$ cat config.mk
export PLATFORM = asap7
export DESIGN_NAME = ccff_chain_loader_flat
export DESIGN_NICKNAME = d
export VERILOG_FILES = /design/src/rtl/ccff_chain_loader_if.sv /design/src/rtl/ccff_chain_loader.sv /design/src/flat_wrapper.sv
export SDC_FILE = /design/constraint.sdc
export NUM_CORES = 1
export LEC_CHECK = 0
export BUFFER_PORTS_ARGS = -buffer_cell BUFx4_ASAP7_75t_R
export CELL_PAD_IN_SITES_DETAIL_PLACEMENT = 2
export CELL_PAD_IN_SITES_GLOBAL_PLACEMENT = 2
export CORE_ASPECT_RATIO = 0.7
export CORE_MARGIN = 1.2
export CORE_UTILIZATION = 35
export CORNER = TC
export CTS_CLUSTER_DIAMETER = 5
export CTS_CLUSTER_SIZE = 20
export DETAILED_ROUTE_END_ITERATION = 16
export MAX_ROUTING_LAYER = M5
export PLACE_DENSITY = 0.95
export SETUP_SLACK_MARGIN = 20.0
export SYNTH_ARGS = -nofsm -noshare
export SYNTH_HDL_FRONTEND = slang
export SYNTH_HIERARCHICAL = 1
export SYNTH_MINIMUM_KEEP_SIZE = 0
export SYNTH_SLANG_ARGS = --single-unit
$ cat constraint.sdc
# times in ps, capacitances in fF
create_clock -name prog_clk -period 726 [get_ports prog_clk]
set_input_delay 36.3 -clock prog_clk [delete_from_list [all_inputs] [get_ports prog_clk]]
set_output_delay 36.3 -clock prog_clk [all_outputs]
set_load 1 [all_outputs]
$ cat src/rtl/ccff_chain_loader_if.sv
// Load-word stream, configuration-chain pins and tail-readback stream of the chain loader.
// The loader takes the slave view; the environment (fabric, data source, readback sink) takes the master view.
interface ccff_chain_loader_if;
  logic       in_valid;
  logic [7:0] in_data;
  logic       in_ready;
  logic [7:0] ccff_head;
  logic       ccff_shift_en;
  logic [7:0] ccff_tail;
  logic       rd_valid;
  logic [7:0] rd_data;
  logic       rd_ready;

  modport slave (
    input  in_valid, in_data, ccff_tail, rd_ready,
    output in_ready, ccff_head, ccff_shift_en, rd_valid, rd_data
  );

  modport master (
    output in_valid, in_data, ccff_tail, rd_ready,
    input  in_ready, ccff_head, ccff_shift_en, rd_valid, rd_data
  );
endinterface

$ cat src/rtl/ccff_chain_loader.sv
// Configuration-chain loader: shifts CHAIN_LEN words into eight scan chains, holds
// config_enable for SETTLE cycles afterwards, and optionally streams the bits leaving the chain tails.

module ccff_chain_loader_chk #(
  parameter int CHAIN_LEN = 1024
) (
  input logic        clk,
  input logic        rst_n,
  input logic        in_valid,
  input logic        in_ready,
  input logic        shift_en,
  input logic        rd_valid,
  input logic        busy,
  input logic        config_enable,
  input logic [15:0] shift_cnt
);
  localparam logic [15:0] LEN_C = 16'(CHAIN_LEN);

  a_rd_needs_shift: assert property (@(posedge clk) disable iff (!rst_n) rd_valid |-> shift_en);
  a_shift_is_hs:    assert property (@(posedge clk) disable iff (!rst_n) shift_en |-> (in_valid && in_ready));
  a_cnt_bounded:    assert property (@(posedge clk) disable iff (!rst_n) shift_cnt <= LEN_C);
  a_busy_cfg:       assert property (@(posedge clk) disable iff (!rst_n) busy == config_enable);
endmodule

module ccff_chain_loader #(
  parameter int CHAIN_LEN = 1024,
  parameter int SETTLE    = 2
) (
  input  logic                prog_clk,
  input  logic                prog_reset,
  input  logic                start,
  input  logic                abort,
  input  logic                readback_en,
  ccff_chain_loader_if.slave  bus,
  output logic                config_enable,
  output logic                busy,
  output logic                done,
  output logic                aborted,
  output logic [15:0]         shift_cnt
);

  typedef enum logic [1:0] {
    ST_IDLE   = 2'd0,
    ST_LOAD   = 2'd1,
    ST_SETTLE = 2'd2,
    ST_DONE   = 2'd3
  } state_t;

  localparam logic [15:0] LAST_SHIFT_C  = 16'(CHAIN_LEN - 1);
  localparam logic [3:0]  LAST_SETTLE_C = 4'(SETTLE - 1);

  state_t      state_r;
  logic [15:0] shift_cnt_r;
  logic [3:0]  settle_cnt_r;
  logic        rb_r;
  logic        done_r;
  logic        aborted_r;
  logic        config_enable_r;
  logic        busy_r;

  logic        in_ready_s;
  logic        shift_s;
  logic [7:0]  head_s;
  logic        rd_valid_s;
  logic [7:0]  rd_data_s;

  // Handshake and chain drive; the chains capture on the same edge that accepts the word.
  always_comb begin
    in_ready_s = 1'b0;
    shift_s    = 1'b0;
    head_s     = 8'd0;
    rd_valid_s = 1'b0;
    rd_data_s  = 8'd0;
    if (state_r == ST_LOAD) begin
      in_ready_s = !rb_r || bus.rd_ready;
    end else begin
      in_ready_s = 1'b0;
    end
    shift_s    = in_ready_s && bus.in_valid;
    // Head is forced low during reset so the chains see a quiet input.
    if (prog_reset) begin
      head_s = bus.in_data;
    end else begin
      head_s = 8'd0;
    end
    rd_valid_s = shift_s && rb_r;
    if (rd_valid_s) begin
      rd_data_s = bus.ccff_tail;
    end else begin
      rd_data_s = 8'd0;
    end
  end

  // Load sequencer with registered status outputs.
  always_ff @(posedge prog_clk or negedge prog_reset) begin
    if (!prog_reset) begin
      state_r         <= ST_IDLE;
      shift_cnt_r     <= 16'd0;
      settle_cnt_r    <= 4'd0;
      rb_r            <= 1'b0;
      done_r          <= 1'b0;
      aborted_r       <= 1'b0;
      config_enable_r <= 1'b0;
      busy_r          <= 1'b0;
    end else begin
      case (state_r)
        ST_IDLE, ST_DONE: begin
          if (start) begin
            state_r         <= ST_LOAD;
            rb_r            <= readback_en;
            shift_cnt_r     <= 16'd0;
            settle_cnt_r    <= 4'd0;
            done_r          <= 1'b0;
            aborted_r       <= 1'b0;
            config_enable_r <= 1'b1;
            busy_r          <= 1'b1;
          end
        end
        ST_LOAD: begin
          // A shift coinciding with abort still counts.
          if (shift_s) begin
            shift_cnt_r <= shift_cnt_r + 16'd1;
          end
          if (abort) begin
            state_r         <= ST_IDLE;
            aborted_r       <= 1'b1;
            config_enable_r <= 1'b0;
            busy_r          <= 1'b0;
          end else if (shift_s && (shift_cnt_r == LAST_SHIFT_C)) begin
            state_r      <= ST_SETTLE;
            settle_cnt_r <= 4'd0;
          end
        end
        ST_SETTLE: begin
          if (abort) begin
            state_r         <= ST_IDLE;
            aborted_r       <= 1'b1;
            config_enable_r <= 1'b0;
            busy_r          <= 1'b0;
          end else if (settle_cnt_r == LAST_SETTLE_C) begin
            state_r         <= ST_DONE;
            done_r          <= 1'b1;
            config_enable_r <= 1'b0;
            busy_r          <= 1'b0;
          end else begin
            settle_cnt_r <= settle_cnt_r + 4'd1;
          end
        end
        default: begin
          state_r         <= ST_IDLE;
          config_enable_r <= 1'b0;
          busy_r          <= 1'b0;
        end
      endcase
    end
  end

  assign bus.in_ready      = in_ready_s;
  assign bus.ccff_shift_en = shift_s;
  assign bus.ccff_head     = head_s;
  assign bus.rd_valid      = rd_valid_s;
  assign bus.rd_data       = rd_data_s;

  assign config_enable = config_enable_r;
  assign busy          = busy_r;
  assign done          = done_r;
  assign aborted       = aborted_r;
  assign shift_cnt     = shift_cnt_r;

  ccff_chain_loader_chk #(.CHAIN_LEN(CHAIN_LEN)) u_chk (
    .clk           (prog_clk),
    .rst_n         (prog_reset),
    .in_valid      (bus.in_valid),
    .in_ready      (in_ready_s),
    .shift_en      (shift_s),
    .rd_valid      (rd_valid_s),
    .busy          (busy_r),
    .config_enable (config_enable_r),
    .shift_cnt     (shift_cnt_r)
  );

endmodule

$ cat src/flat_wrapper.sv
// flat-port wrapper written by rule: the top's interface ports become plain ports
module ccff_chain_loader_flat 
#(
  parameter int CHAIN_LEN = 1024,
  parameter int SETTLE    = 2
)
  (prog_clk, prog_reset, start, abort, readback_en, config_enable, busy, done, aborted, shift_cnt, bus_in_valid, bus_in_data, bus_ccff_tail, bus_rd_ready, bus_in_ready, bus_ccff_head, bus_ccff_shift_en, bus_rd_valid, bus_rd_data);
  ccff_chain_loader_if bus_i ();
  input  logic prog_clk;
  input  logic prog_reset;
  input  logic start;
  input  logic abort;
  input  logic readback_en;
  output logic config_enable;
  output logic busy;
  output logic done;
  output logic aborted;
  output logic [15:0] shift_cnt;
  input wire logic [$bits(bus_i.in_valid)-1:0] bus_in_valid;
  input wire logic [$bits(bus_i.in_data)-1:0] bus_in_data;
  input wire logic [$bits(bus_i.ccff_tail)-1:0] bus_ccff_tail;
  input wire logic [$bits(bus_i.rd_ready)-1:0] bus_rd_ready;
  output wire logic [$bits(bus_i.in_ready)-1:0] bus_in_ready;
  output wire logic [$bits(bus_i.ccff_head)-1:0] bus_ccff_head;
  output wire logic [$bits(bus_i.ccff_shift_en)-1:0] bus_ccff_shift_en;
  output wire logic [$bits(bus_i.rd_valid)-1:0] bus_rd_valid;
  output wire logic [$bits(bus_i.rd_data)-1:0] bus_rd_data;
  assign bus_i.in_valid = bus_in_valid;
  assign bus_i.in_data = bus_in_data;
  assign bus_i.ccff_tail = bus_ccff_tail;
  assign bus_i.rd_ready = bus_rd_ready;
  assign bus_in_ready = bus_i.in_ready;
  assign bus_ccff_head = bus_i.ccff_head;
  assign bus_ccff_shift_en = bus_i.ccff_shift_en;
  assign bus_rd_valid = bus_i.rd_valid;
  assign bus_rd_data = bus_i.rd_data;
  ccff_chain_loader #(.CHAIN_LEN(CHAIN_LEN), .SETTLE(SETTLE)) u_core (.prog_clk(prog_clk), .prog_reset(prog_reset), .start(start), .abort(abort), .readback_en(readback_en), .bus(bus_i), .config_enable(config_enable), .busy(busy), .done(done), .aborted(aborted), .shift_cnt(shift_cnt));
endmodule
==> results.cfg, run 1 <==
[routing]
avgViaCountPerCell = 6.27
drtAntennaViolNets = 0
wire_per_inst_um = 1.98
wl_um = 623
route.m4.wl_um = 60
drcViolationCount = 0
drt_iter0_markers = 53
m2Wirelength_um = 284
num_vias = 1969
drt_first_pass_iters = 2
wl_m3_um = 267

[cts]
cts.sinks = 26
clockBufferDepth = 2
cts_tree = done
path_clk_slew_ps = 49
post-cts-setup-buffer-count = 0
cts_buffers = 3
ctsHtreeMaxLevel = 1
cts_root_buf = BUFx2
clock_latency_ps = 53

[worst_setup_path]
reg2reg_to = u_core/shift_cnt[15]$_DFFE_PN0P_
r2r-start = u_core/state_r[1]$_DFFE_PN0P_
worst-path-max-fanout = 12
worst_ep_arrival_time_ps = 358
r2r_slack_ps = 399
worstPathRequired_ps = 690
cp-start-kind = flip-flop
r2r_cells = 5
critPathMaxStageDelay_ps = 102
cp-end-kind = output pin
crit_slowest_cell = DFFASRHQNx1
critPathKind = flip-flop to output pin
path_cells = INVx3 > OR3x1 > NOR2x1 > AND2x2 > BUFx4

[worst_hold_path]
holdPathEnd = u_core/rb_r$_DFFE_PN0P_
worstHoldPathCells = 2
holdCritStartpoint = readback_en
hold_class = primary input to flip-flop

[power_and_ir_drop]
power_leakage_nw = 28.4
power_frac_comb = 0.515
p_clk_frac = 0.133
pwr-share-seq = 0.352
power.density_mw_per_mm2 = 4380
p_total_uw = 144
ir_drop_v = 0.00111
p_switching_uw = 61.2
p_int_uw = 82.5
p_sw_frac = 0.425

[cells_and_area]
fillCellCount = 473
antennaDiodeCount = 0
layout_commonest_cell = BUFx4
layout-drive-gt1-share = 0.439
layout.nets = 288
syn_to_final_growth_pct = 34.3
final_cell_mix = BUFx4 (61), INVx1 (26), DFFASRHQNx1 (26), TIEHIx1 (26), AND2x2 (21)

[placed_design]
gp_congestion = 0.581
dp_worst_setup_slack_ps = 398
place_hpwl_um = 492
portBuffers = 61

[timing]
final_max_slew_viol_count = 0
fin_crit_sh = 0.543
setup_violations = 0
rsz0062_at_grt = false
setup_tns_ps = 0
fmax_mhz = 2540
hold_ws_ps = 3.36
worstMarginPinSlew_ps = 104
slew_headroom = 0.675
final.min_clock_period_ps = 394
layout_setup_ws_ps = 332
finalHoldViolCount = 0
skew_ps = 4.97

[yosys]
yosysTopAreaCellShare = 0.404
ys.flop_type = DFFASRHQNx1
yosys.area.top_type = DFFASRHQNx1
ys_types = 35
avgSynthCellArea_um2 = 0.135
yosys_register_bits = 26
syn_inst = 181
yosys-top-cells-area = DFFASRHQNx1 (40%), AND2x2 (7.5%), OAI21x1 (5.7%)
ys_seq_area_frac = 0.404
async_reset_ff_frac = 1.00
synth_area_um2 = 24.4
yosys_warnings = 33

[global_route]
grt_overflow = 0
grtUsageTotal = 0.0852
grt_pass1_wl_um = 983
grt_pass1_vias = 1896
grt_max_degree = 35

[floorplan]
die_h_um = 9.39
core_um2 = 67.1
rows = 25
boundaryPins = 62
start_util = 0.364
die-width_um = 12.4
die_area_um2 = 116

[run]
maxCapViolations = 0

[status]
outcome = complete, no violations
## cell usage after synthesis (3+ instances only)
cell type,n
OR5x1,3
OAI21x1,12
OR2x2,4
OR4x1,7
AO21x1,8
AND2x2,21
DFFASRHQNx1,26
NAND2x1,6
INVx1,26
OR3x1,8
AND3x1,10
BUFx2,5
NOR2x1,7
OA21x2,6
OA211x2,5
AO32x1,4
## critical path: cells and delay by family, from the launching register on
kind	cells	cell delay, ps
simple gates	3	149
flops	1	102
buf+inv	2	52
## final cells by class
type | instances | area, um2 | share of cell area
inverters | 27 | 1.21 | 0.0369
tie cells | 26 | 1.14 | 0.0347
clock inverters | 1 | 0.0729 | 0.00222
multi-input cells | 118 | 12.5 | 0.380
flip-flops and latches | 26 | 9.86 | 0.300
repair buffers | 63 | 6.37 | 0.194
well taps | 50 | 1.46 | 0.0444
clock buffers | 3 | 0.219 | 0.00667
## worst max path at each step
stage,to,from,cells past startpoint
3_5_place_dp,bus_rd_data[5],u_core/state_r[1]$_DFFE_PN0P_,5
4_1_cts,bus_rd_data[5],u_core/state_r[1]$_DFFE_PN0P_,5
6_report,bus_rd_data[5],u_core/state_r[1]$_DFFE_PN0P_,5
3_3_place_gp,bus_rd_data[6],u_core/state_r[1]$_DFFE_PN0P_,5
5_1_grt,bus_rd_data[5],u_core/state_r[1]$_DFFE_PN0P_,5
2_1_floorplan,u_core/shift_cnt[14]$_DFFE_PN0P_,u_core/shift_cnt[3]$_DFFE_PN0P_,5
## layer usage
layer / track usage / part of all wire / vias up
M1: - / - / 754
M2: 0.162 / 0.46 / 1096
M3: 0.117 / 0.43 / 104
M4: 0.0318 / 0.096 / 15
M5: 0.0104 / 0.018 / 0
M6: - / 0 / 0
M7: - / 0 / -
## kinds of logic (layout without fill, tap and decap cells)
| logic type | Yosys count | count (layout) | synth area share |
|---|---|---|---|
| buffers and inverters | 36 | 94 | 0.0836 |
| flip-flops | 26 | 26 | 0.404 |
| AND/OR/NAND/NOR | 71 | 71 | 0.273 |
| XOR/XNOR | 3 | 3 | 0.0197 |
| other | 1 | 26 | 0.00179 |
| AO/OA/AOI/OAI | 44 | 44 | 0.218 |
## through the flow
| stage | std cells | utilization | cell area (um2) |
|---|---|---|---|
| 2_1_floorplan | 206 | - | 25.5 |
| 3_3_place_gp | 308 | 0.483 | 32.4 |
| 3_5_place_dp | 308 | 0.483 | 32.4 |
| 4_1_cts | 313 | 0.488 | 32.7 |
| 5_1_grt | 314 | 0.489 | 32.8 |
| 6_report | 314 | 0.489 | 32.8 |
## power groups by stage
| stage | combinational (mW) | sequential [mW] | clock (mW) |
|---|---|---|---|
| 2_1_floorplan | 0.0620 | 0.0452 | 0 |
| 3_3_place_gp | 0.0732 | 0.0514 | 0 |
| 3_5_place_dp | 0.0744 | 0.0517 | 0 |
| 4_1_cts | 0.0746 | 0.0506 | 0.0194 |
| 5_1_grt | 0.0782 | 0.0514 | 0.0207 |
| 6_report | 0.0741 | 0.0505 | 0.0191 |
## state kept, by name, summed over array words and instances (netlist names)
signal               count
u_core/shift_cnt        16
u_core/settle_cnt_r      4
u_core/state_r           2
u_core/aborted           1
u_core/busy              1
u_core/done              1
u_core/rb_r              1
## what timing repair did
item	in CTS	in global routing
resized for setup	0	0
hold buffers	1	1
endpoints found under the hold margin	26	1
Note: power is estimated with default switching activity, not from simulation.
==> inputs of run 2 (changes only) <==
--- a/config.mk
+++ b/config.mk
@@ -10,13 +10,13 @@
 export CELL_PAD_IN_SITES_GLOBAL_PLACEMENT = 2
 export CORE_ASPECT_RATIO = 0.7
 export CORE_MARGIN = 1.2
-export CORE_UTILIZATION = 35
+export CORE_UTILIZATION = 29
 export CORNER = TC
 export CTS_CLUSTER_DIAMETER = 5
 export CTS_CLUSTER_SIZE = 20
 export DETAILED_ROUTE_END_ITERATION = 16
 export MAX_ROUTING_LAYER = M5
-export PLACE_DENSITY = 0.95
+export PLACE_DENSITY = 0.88
 export SETUP_SLACK_MARGIN = 20.0
 export SYNTH_ARGS = -nofsm -noshare
 export SYNTH_HDL_FRONTEND = slang
==> constraint.sdc (replaced) <==
# times in ps, capacitances in fF
create_clock -name prog_clk -period 350 [get_ports prog_clk]
set_input_delay 17.5 -clock prog_clk [delete_from_list [all_inputs] [get_ports prog_clk]]
set_output_delay 17.5 -clock prog_clk [all_outputs]
set_load 1 [all_outputs]
==> results.cfg, run 2 (synthesis gave the netlist of run 1 again) <==
[cells_and_area]
top_register = u_core/shift_cnt
final_cell_mix = BUFx4 (64), INVx1 (26), DFFASRHQNx1 (26), TIEHIx1 (26), AND2x2 (21)
antennaDiodeCount = 0
layout_commonest_cell = BUFx4
largest_reg_flops = 16
syn_to_final_growth_pct = 37.1
layout-drive-gt1-share = 0.457
layout.nets = 293
reg.largest.list = u_core/shift_cnt (16), u_core/settle_cnt_r (4), u_core/state_r (2)

[timing]
final.min_clock_period_ps = 309
fin_crit_sh = 0.882
skew_ps = 3.05
finalHoldViolCount = 0
worstMarginPinSlew_ps = 124
hold_ws_ps = 7.03
setup_tns_ps = 0
rsz0062_at_grt = false
setup_violations = 0
slew_headroom = 0.611
final_max_slew_viol_count = 0
fmax_mhz = 3240

[global_route]
grtUsageTotal = 0.0765
grt_max_degree = 27
grt_pass1_vias = 2033
grt_pass1_wl_mm = 1.02
grt_overflow = 0

[cts]
clock_latency_ps = 55
post-cts-setup-buffer-count = 0
clockBufferDepth = 2
cts_buffers = 3
cts_tree = done
ctsHtreeMaxLevel = 1
cts.sinks = 26
path_clk_slew_ps = 29
cts_root_buf = BUFx4

[power_and_ir_drop]
power_leakage_nw = 29.1
p_switching_uw = 127
p_int_uw = 182
p_clk_frac = 0.146
pwr-share-seq = 0.320
p_sw_frac = 0.412
ir_drop_v = 0.00285
power.density_mw_per_mm2 = 9250
power_frac_comb = 0.533

[floorplan]
die-width_um = 13.4
start_util = 0.307
die_area_um2 = 135
die_h_um = 10.1
core_um2 = 79.5
boundaryPins = 62
rows = 27

[worst_setup_path]
path_cells = INVx3 > OR3x2 > NOR2x2 > AND2x2 > BUFx4
critPathKind = flip-flop to output pin
critPathMaxStageDelay_ps = 76
worst_ep_arrival_time_ps = 291
r2r-start = u_core/shift_cnt[3]$_DFFE_PN0P_
worstPathRequired_ps = 333
worst-path-max-fanout = 12
cp-end-kind = output pin
cp-start-kind = flip-flop
crit_slowest_cell = DFFASRHQNx1
startpoint = u_core/state_r[1]$_DFFE_PN0P_

[placed_design]
gp_congestion = 0.552
portBuffers = 61
place_hpwl_um = 505

[status]
outcome = complete, no violations

[routing]
wl_um = 640
num_vias = 1979
drtAntennaViolNets = 0
avgViaCountPerCell = 6.13
drt_first_pass_iters = 2
drt_iter0_markers = 33
wire_per_inst_um = 1.98
drcViolationCount = 0

[worst_hold_path]
holdCritStartpoint = readback_en
hold_class = primary input to flip-flop

[run]
maxCapViolations = 0
==> run 2: cell types whose count changed in the layout (fill, tap and decap cells not counted), sizes merged <==
cell  before  now
BUF       66   71
==> run 2: per-stage QoR <==
stage                     std cells  area [um2]  worst slack [ps]   util  total power, mW
after global placement          314        32.7              59.8  0.411            0.263
final                           323        33.5              41.4  0.421            0.310
after global routing            323        33.5              29.5  0.421            0.324
after floorplan                 206        25.5              69.8      -            0.222
after CTS                       323        33.4              24.3  0.420            0.312
after detailed placement        314        32.7              56.4  0.411            0.266
==> run 2: power by group through the flow <==
stage | Combinational, mW | Sequential, mW | Clock [mW]
final | 0.165 | 0.0992 | 0.0453
after global routing | 0.175 | 0.101 | 0.0487
after CTS | 0.166 | 0.0990 | 0.0466
after detailed placement | 0.164 | 0.101 | 0
after global placement | 0.163 | 0.100 | 0
after floorplan | 0.129 | 0.0937 | 0
==> run 2: metal layers <==
layer	global-route usage	wire length (um)	vias up	part of all wire
M7	-	0	-	0
M2	0.141	288	1108	0.45
M6	-	0	0	0
M5	0.0103	16	0	0.025
M3	0.107	268	94	0.42
M1	-	-	764	-
M4	0.0286	66	13	0.10
==> run 2: path summary, 6_finish.rpt <==
| path | depth (start not counted) | end | slack [ps] |
|---|---|---|---|
| worst min-delay path | 3 | u_core/rb_r$_DFFE_PN0P_ | 7 |
| max in group asynchronous | 3 | u_core/shift_cnt[11]$_DFFE_PN0P_ | 294 |
| min in group asynchronous | 3 | u_core/shift_cnt[5]$_DFFE_PN0P_ | 22 |
| worst min register to register | 1 | u_core/shift_cnt[14]$_DFFE_PN0P_ | 65 |
| worst max-delay path | 5 | bus_rd_data[4] | 41 |
| worst max register to register | 5 | u_core/shift_cnt[14]$_DFFE_PN0P_ | 58 |
==> run 2: final cells by class <==
class	count	area (um2)
Clock inverter	1	0.0729
Timing Repair Buffer	68	6.77
Inverter	27	1.21
Tap cell	54	1.57
Tie cell	26	1.14
Fill cell	503	46.0
Clock buffer	3	0.306
Sequential cell	26	9.86
Multi-Input combinational cell	118	12.6
==> run 2: worst max-delay path: cells and delay by family (launching register included) <==
kind	cells	cell delay, ps
AND/OR/NAND/NOR	3	117
flip-flops	1	76
buffers and inverters	2	42
==> run 2: repair_timing <==
item                                    4_1_cts  5_1_grt
gates resized for setup                       1        1
endpoints found under the setup margin        9        8
hold buffers                                  5        0
hold endpoints to repair                     30        0
==> inputs of run 3 (changes only) <==
==> config.mk (replaced) <==
export PLATFORM = asap7
export DESIGN_NAME = ccff_chain_loader_flat
export DESIGN_NICKNAME = d
export VERILOG_FILES = /design/src/rtl/ccff_chain_loader_if.sv /design/src/rtl/ccff_chain_loader.sv /design/src/flat_wrapper.sv
export SDC_FILE = /design/constraint.sdc
export NUM_CORES = 1
export LEC_CHECK = 0
export BUFFER_PORTS_ARGS = -buffer_cell BUFx4_ASAP7_75t_R
export CORE_ASPECT_RATIO = 0.7
export CORE_MARGIN = 1.2
export CORE_UTILIZATION = 47
export CORNER = TC
export CTS_CLUSTER_DIAMETER = 5
export CTS_CLUSTER_SIZE = 20
export DETAILED_ROUTE_END_ITERATION = 16
export MAX_ROUTING_LAYER = M5
export PLACE_DENSITY = 0.89
export RECOVER_POWER = 100
export SETUP_SLACK_MARGIN = 20.0
export SYNTH_ARGS = -nofsm -noshare
export SYNTH_HDL_FRONTEND = slang
export SYNTH_SLANG_ARGS = --single-unit
==> results.cfg, run 3 <==
[cts]
path_clk_slew_ps = 49
cts_tree = done
cts.sinks = 26
clockBufferDepth = 2
cts_buffers = 3
ctsHtreeMaxLevel = 1
clock_latency_ps = 54
cts_root_buf = BUFx2

[yosys]
ys_types = 31
yosys_warnings = 1
yosys.area.top_type = DFFASRHQNx1
yosysTopAreaCellShare = 0.401
yosys_register_bits = 26
ys.flop_type = DFFASRHQNx1
synth_area_um2 = 24.6
syn_inst = 188
ys_seq_area_frac = 0.401
async_reset_ff_frac = 1.00
avgSynthCellArea_um2 = 0.131
yosys-top-cells-area = DFFASRHQNx1 (40%), AND2x2 (7.8%), AND3x1 (5.3%)
yosys-top-cells-count = DFFASRHQNx1 (26), INVx1 (26), AND2x2 (22)

[cells_and_area]
reg.largest.list = u_core.shift_cnt (16), u_core.settle_cnt_r (4), u_core.state_r (2)
layout-drive-gt1-share = 0.463
fillCellCount = 290
layout_commonest_cell = BUFx4
final_cell_mix = BUFx4 (61), INVx1 (26), DFFASRHQNx1 (26), TIEHIx1 (26), AND2x2 (22)
layout.nets = 307
antennaDiodeCount = 0
top_register = u_core.shift_cnt
largest_reg_flops = 16
syn_to_final_growth_pct = 36.8

[worst_setup_path]
cp-end-kind = flip-flop
worstPathRequired_ps = 384
r2r_cells = 6
cp-start-kind = flip-flop
critPathKind = flip-flop to flip-flop
reg2reg_to = u_core.shift_cnt[10]$_DFFE_PN0P_
r2r_slack_ps = 39
worst_ep_arrival_time_ps = 345
r2r-start = u_core.rb_r$_DFFE_PN0P_
worst-path-max-fanout = 8
startpoint = u_core.rb_r$_DFFE_PN0P_
critPathCapture = u_core.shift_cnt[10]$_DFFE_PN0P_

[floorplan]
die_h_um = 8.45
die-width_um = 11.0
start_util = 0.505
core_um2 = 48.7
die_area_um2 = 93.4
boundaryPins = 62
rows = 21

[timing]
setup_violations = 0
finalHoldViolCount = 0
rsz0062_at_grt = false
worstMarginPinSlew_ps = 118
final.min_clock_period_ps = 311
final_max_slew_viol_count = 0
fmax_mhz = 3220
fin_crit_sh = 0.888
slew_headroom = 0.631
layout_setup_ws_ps = 39.2
setup_tns_ps = 0
skew_ps = 6.49

[power_and_ir_drop]
power_leakage_nw = 30.2
pwr-share-seq = 0.396
p_sw_frac = 0.372
ir_drop_v = 0.00205
p_int_uw = 114
p_switching_uw = 67.4
power_frac_comb = 0.388
power.density_mw_per_mm2 = 5390
p_clk_frac = 0.216

[global_route]
grt_pass1_wl_um = 903
grt_overflow = 0
grt_pass1_vias = 1892
grt_max_degree = 27
grtUsageTotal = 0.0972

[run]
maxCapViolations = 0

[routing]
drtAntennaViolNets = 0
avgViaCountPerCell = 6.30
wl_um = 551
wire_per_inst_um = 1.70
drcViolationCount = 0
drt_first_pass_iters = 3
drt_iter0_markers = 45
num_vias = 2049

[placed_design]
gp_congestion = 0.606
portBuffers = 61
place_hpwl_um = 429
dp_worst_setup_slack_ps = 52.0

[status]
outcome = complete, no violations

[worst_hold_path]
hold_class = primary input to flip-flop
==> run 3: cell types whose count changed after synthesis, sizes merged, moves of 2 or more <==
| cell | delta |
|---|---|
| AND3 | +5 |
| AO21 | +6 |
| AO211 | -2 |
| AO32 | -4 |
| AOI21 | +3 |
| NAND2 | +2 |
| OA21 | -2 |
| OA211 | +3 |
| OAI21 | -5 |
| OR5 | -2 |
| XNOR2 | +4 |
==> run 3: layout make-up <==
cell class              instances  area, um2  area share
clock buffers                   3      0.219     0.00650
clock inverters                 1     0.0729     0.00217
inverters                      28       1.36      0.0403
multi-input cells             125       12.6       0.374
flip-flops and latches         26       9.86       0.293
well taps                      42       1.22      0.0364
tie cells                      26       1.14      0.0338
repair buffers                 74       7.20       0.214
==> run 3: kinds of logic after synthesis <==
kind of cell,synth area share
AO/OA/AOI/OAI,0.174
buffers and inverters,0.0860
XOR/XNOR,0.0456
AND/OR/NAND/NOR,0.292
other,0.00178
flip-flops,0.401
==> run 3: how the worst min path moves through the flow <==
stage	cells past startpoint	start	to
finish	4	abort	u_core.state_r[0]$_DFFE_PN0P_
floorplan	0	prog_reset	u_core.aborted$_DFFE_PN0P_
detailed placement	1	prog_reset	u_core.shift_cnt[12]$_DFFE_PN0P_
global placement	1	prog_reset	u_core.shift_cnt[12]$_DFFE_PN0P_
global route	4	abort	u_core.state_r[0]$_DFFE_PN0P_
CTS	2	start	u_core.config_enable$_DFFE_PN0P_
==> run 3: power by group through the flow <==
stage          Clock, mW  Sequential, mW  Combinational (mW)
2_1_floorplan          0          0.0724              0.0419
3_3_place_gp           0          0.0743              0.0655
6_report          0.0391          0.0718              0.0704
4_1_cts           0.0389          0.0729              0.0672
3_5_place_dp           0          0.0749              0.0661
5_1_grt           0.0418          0.0726              0.0745
==> run 3: through the flow <==
step | total power [mW] | util | hold slack (ps) | instance area, um2 | cells
after global routing | 0.189 | 0.691 | 3.06 | 33.7 | 325
after CTS | 0.179 | 0.684 | 0.879 | 33.3 | 319
after global placement | 0.140 | 0.671 | 35.1 | 32.6 | 311
after floorplan | 0.114 | - | -3.66 | 25.7 | 213
final | 0.181 | 0.691 | 3.94 | 33.7 | 325
after detailed placement | 0.141 | 0.671 | 35.3 | 32.6 | 311
==> run 3: critical path, stage by stage (launching register included) <==
cell and delay [ps]:
DFFASRHQNx1 80, NOR2x1 20, OR4x2 49, BUFx2 35, AO21x1 45, OR4x1 45
AOI211x1 15
==> run 3: what timing repair did <==
| action | 4_1_cts | 5_1_grt |
|---|---|---|
| hold endpoints to repair | 30 | 2 |
| gates resized for setup | 2 | 0 |
| endpoints found under the setup margin | 9 | 8 |
| hold buffers | 4 | 2 |
| setup buffers | 0 | 4 |
| pin swaps | 0 | 1 |
==> run 3: metal layers <==
metal,routed length (um),part of all wire,global-route usage
M4,57,0.10,0.0300
M3,242,0.44,0.133
M2,232,0.42,0.182
M7,0,0,-
M6,0,0,-
M5,19,0.034,0.0206
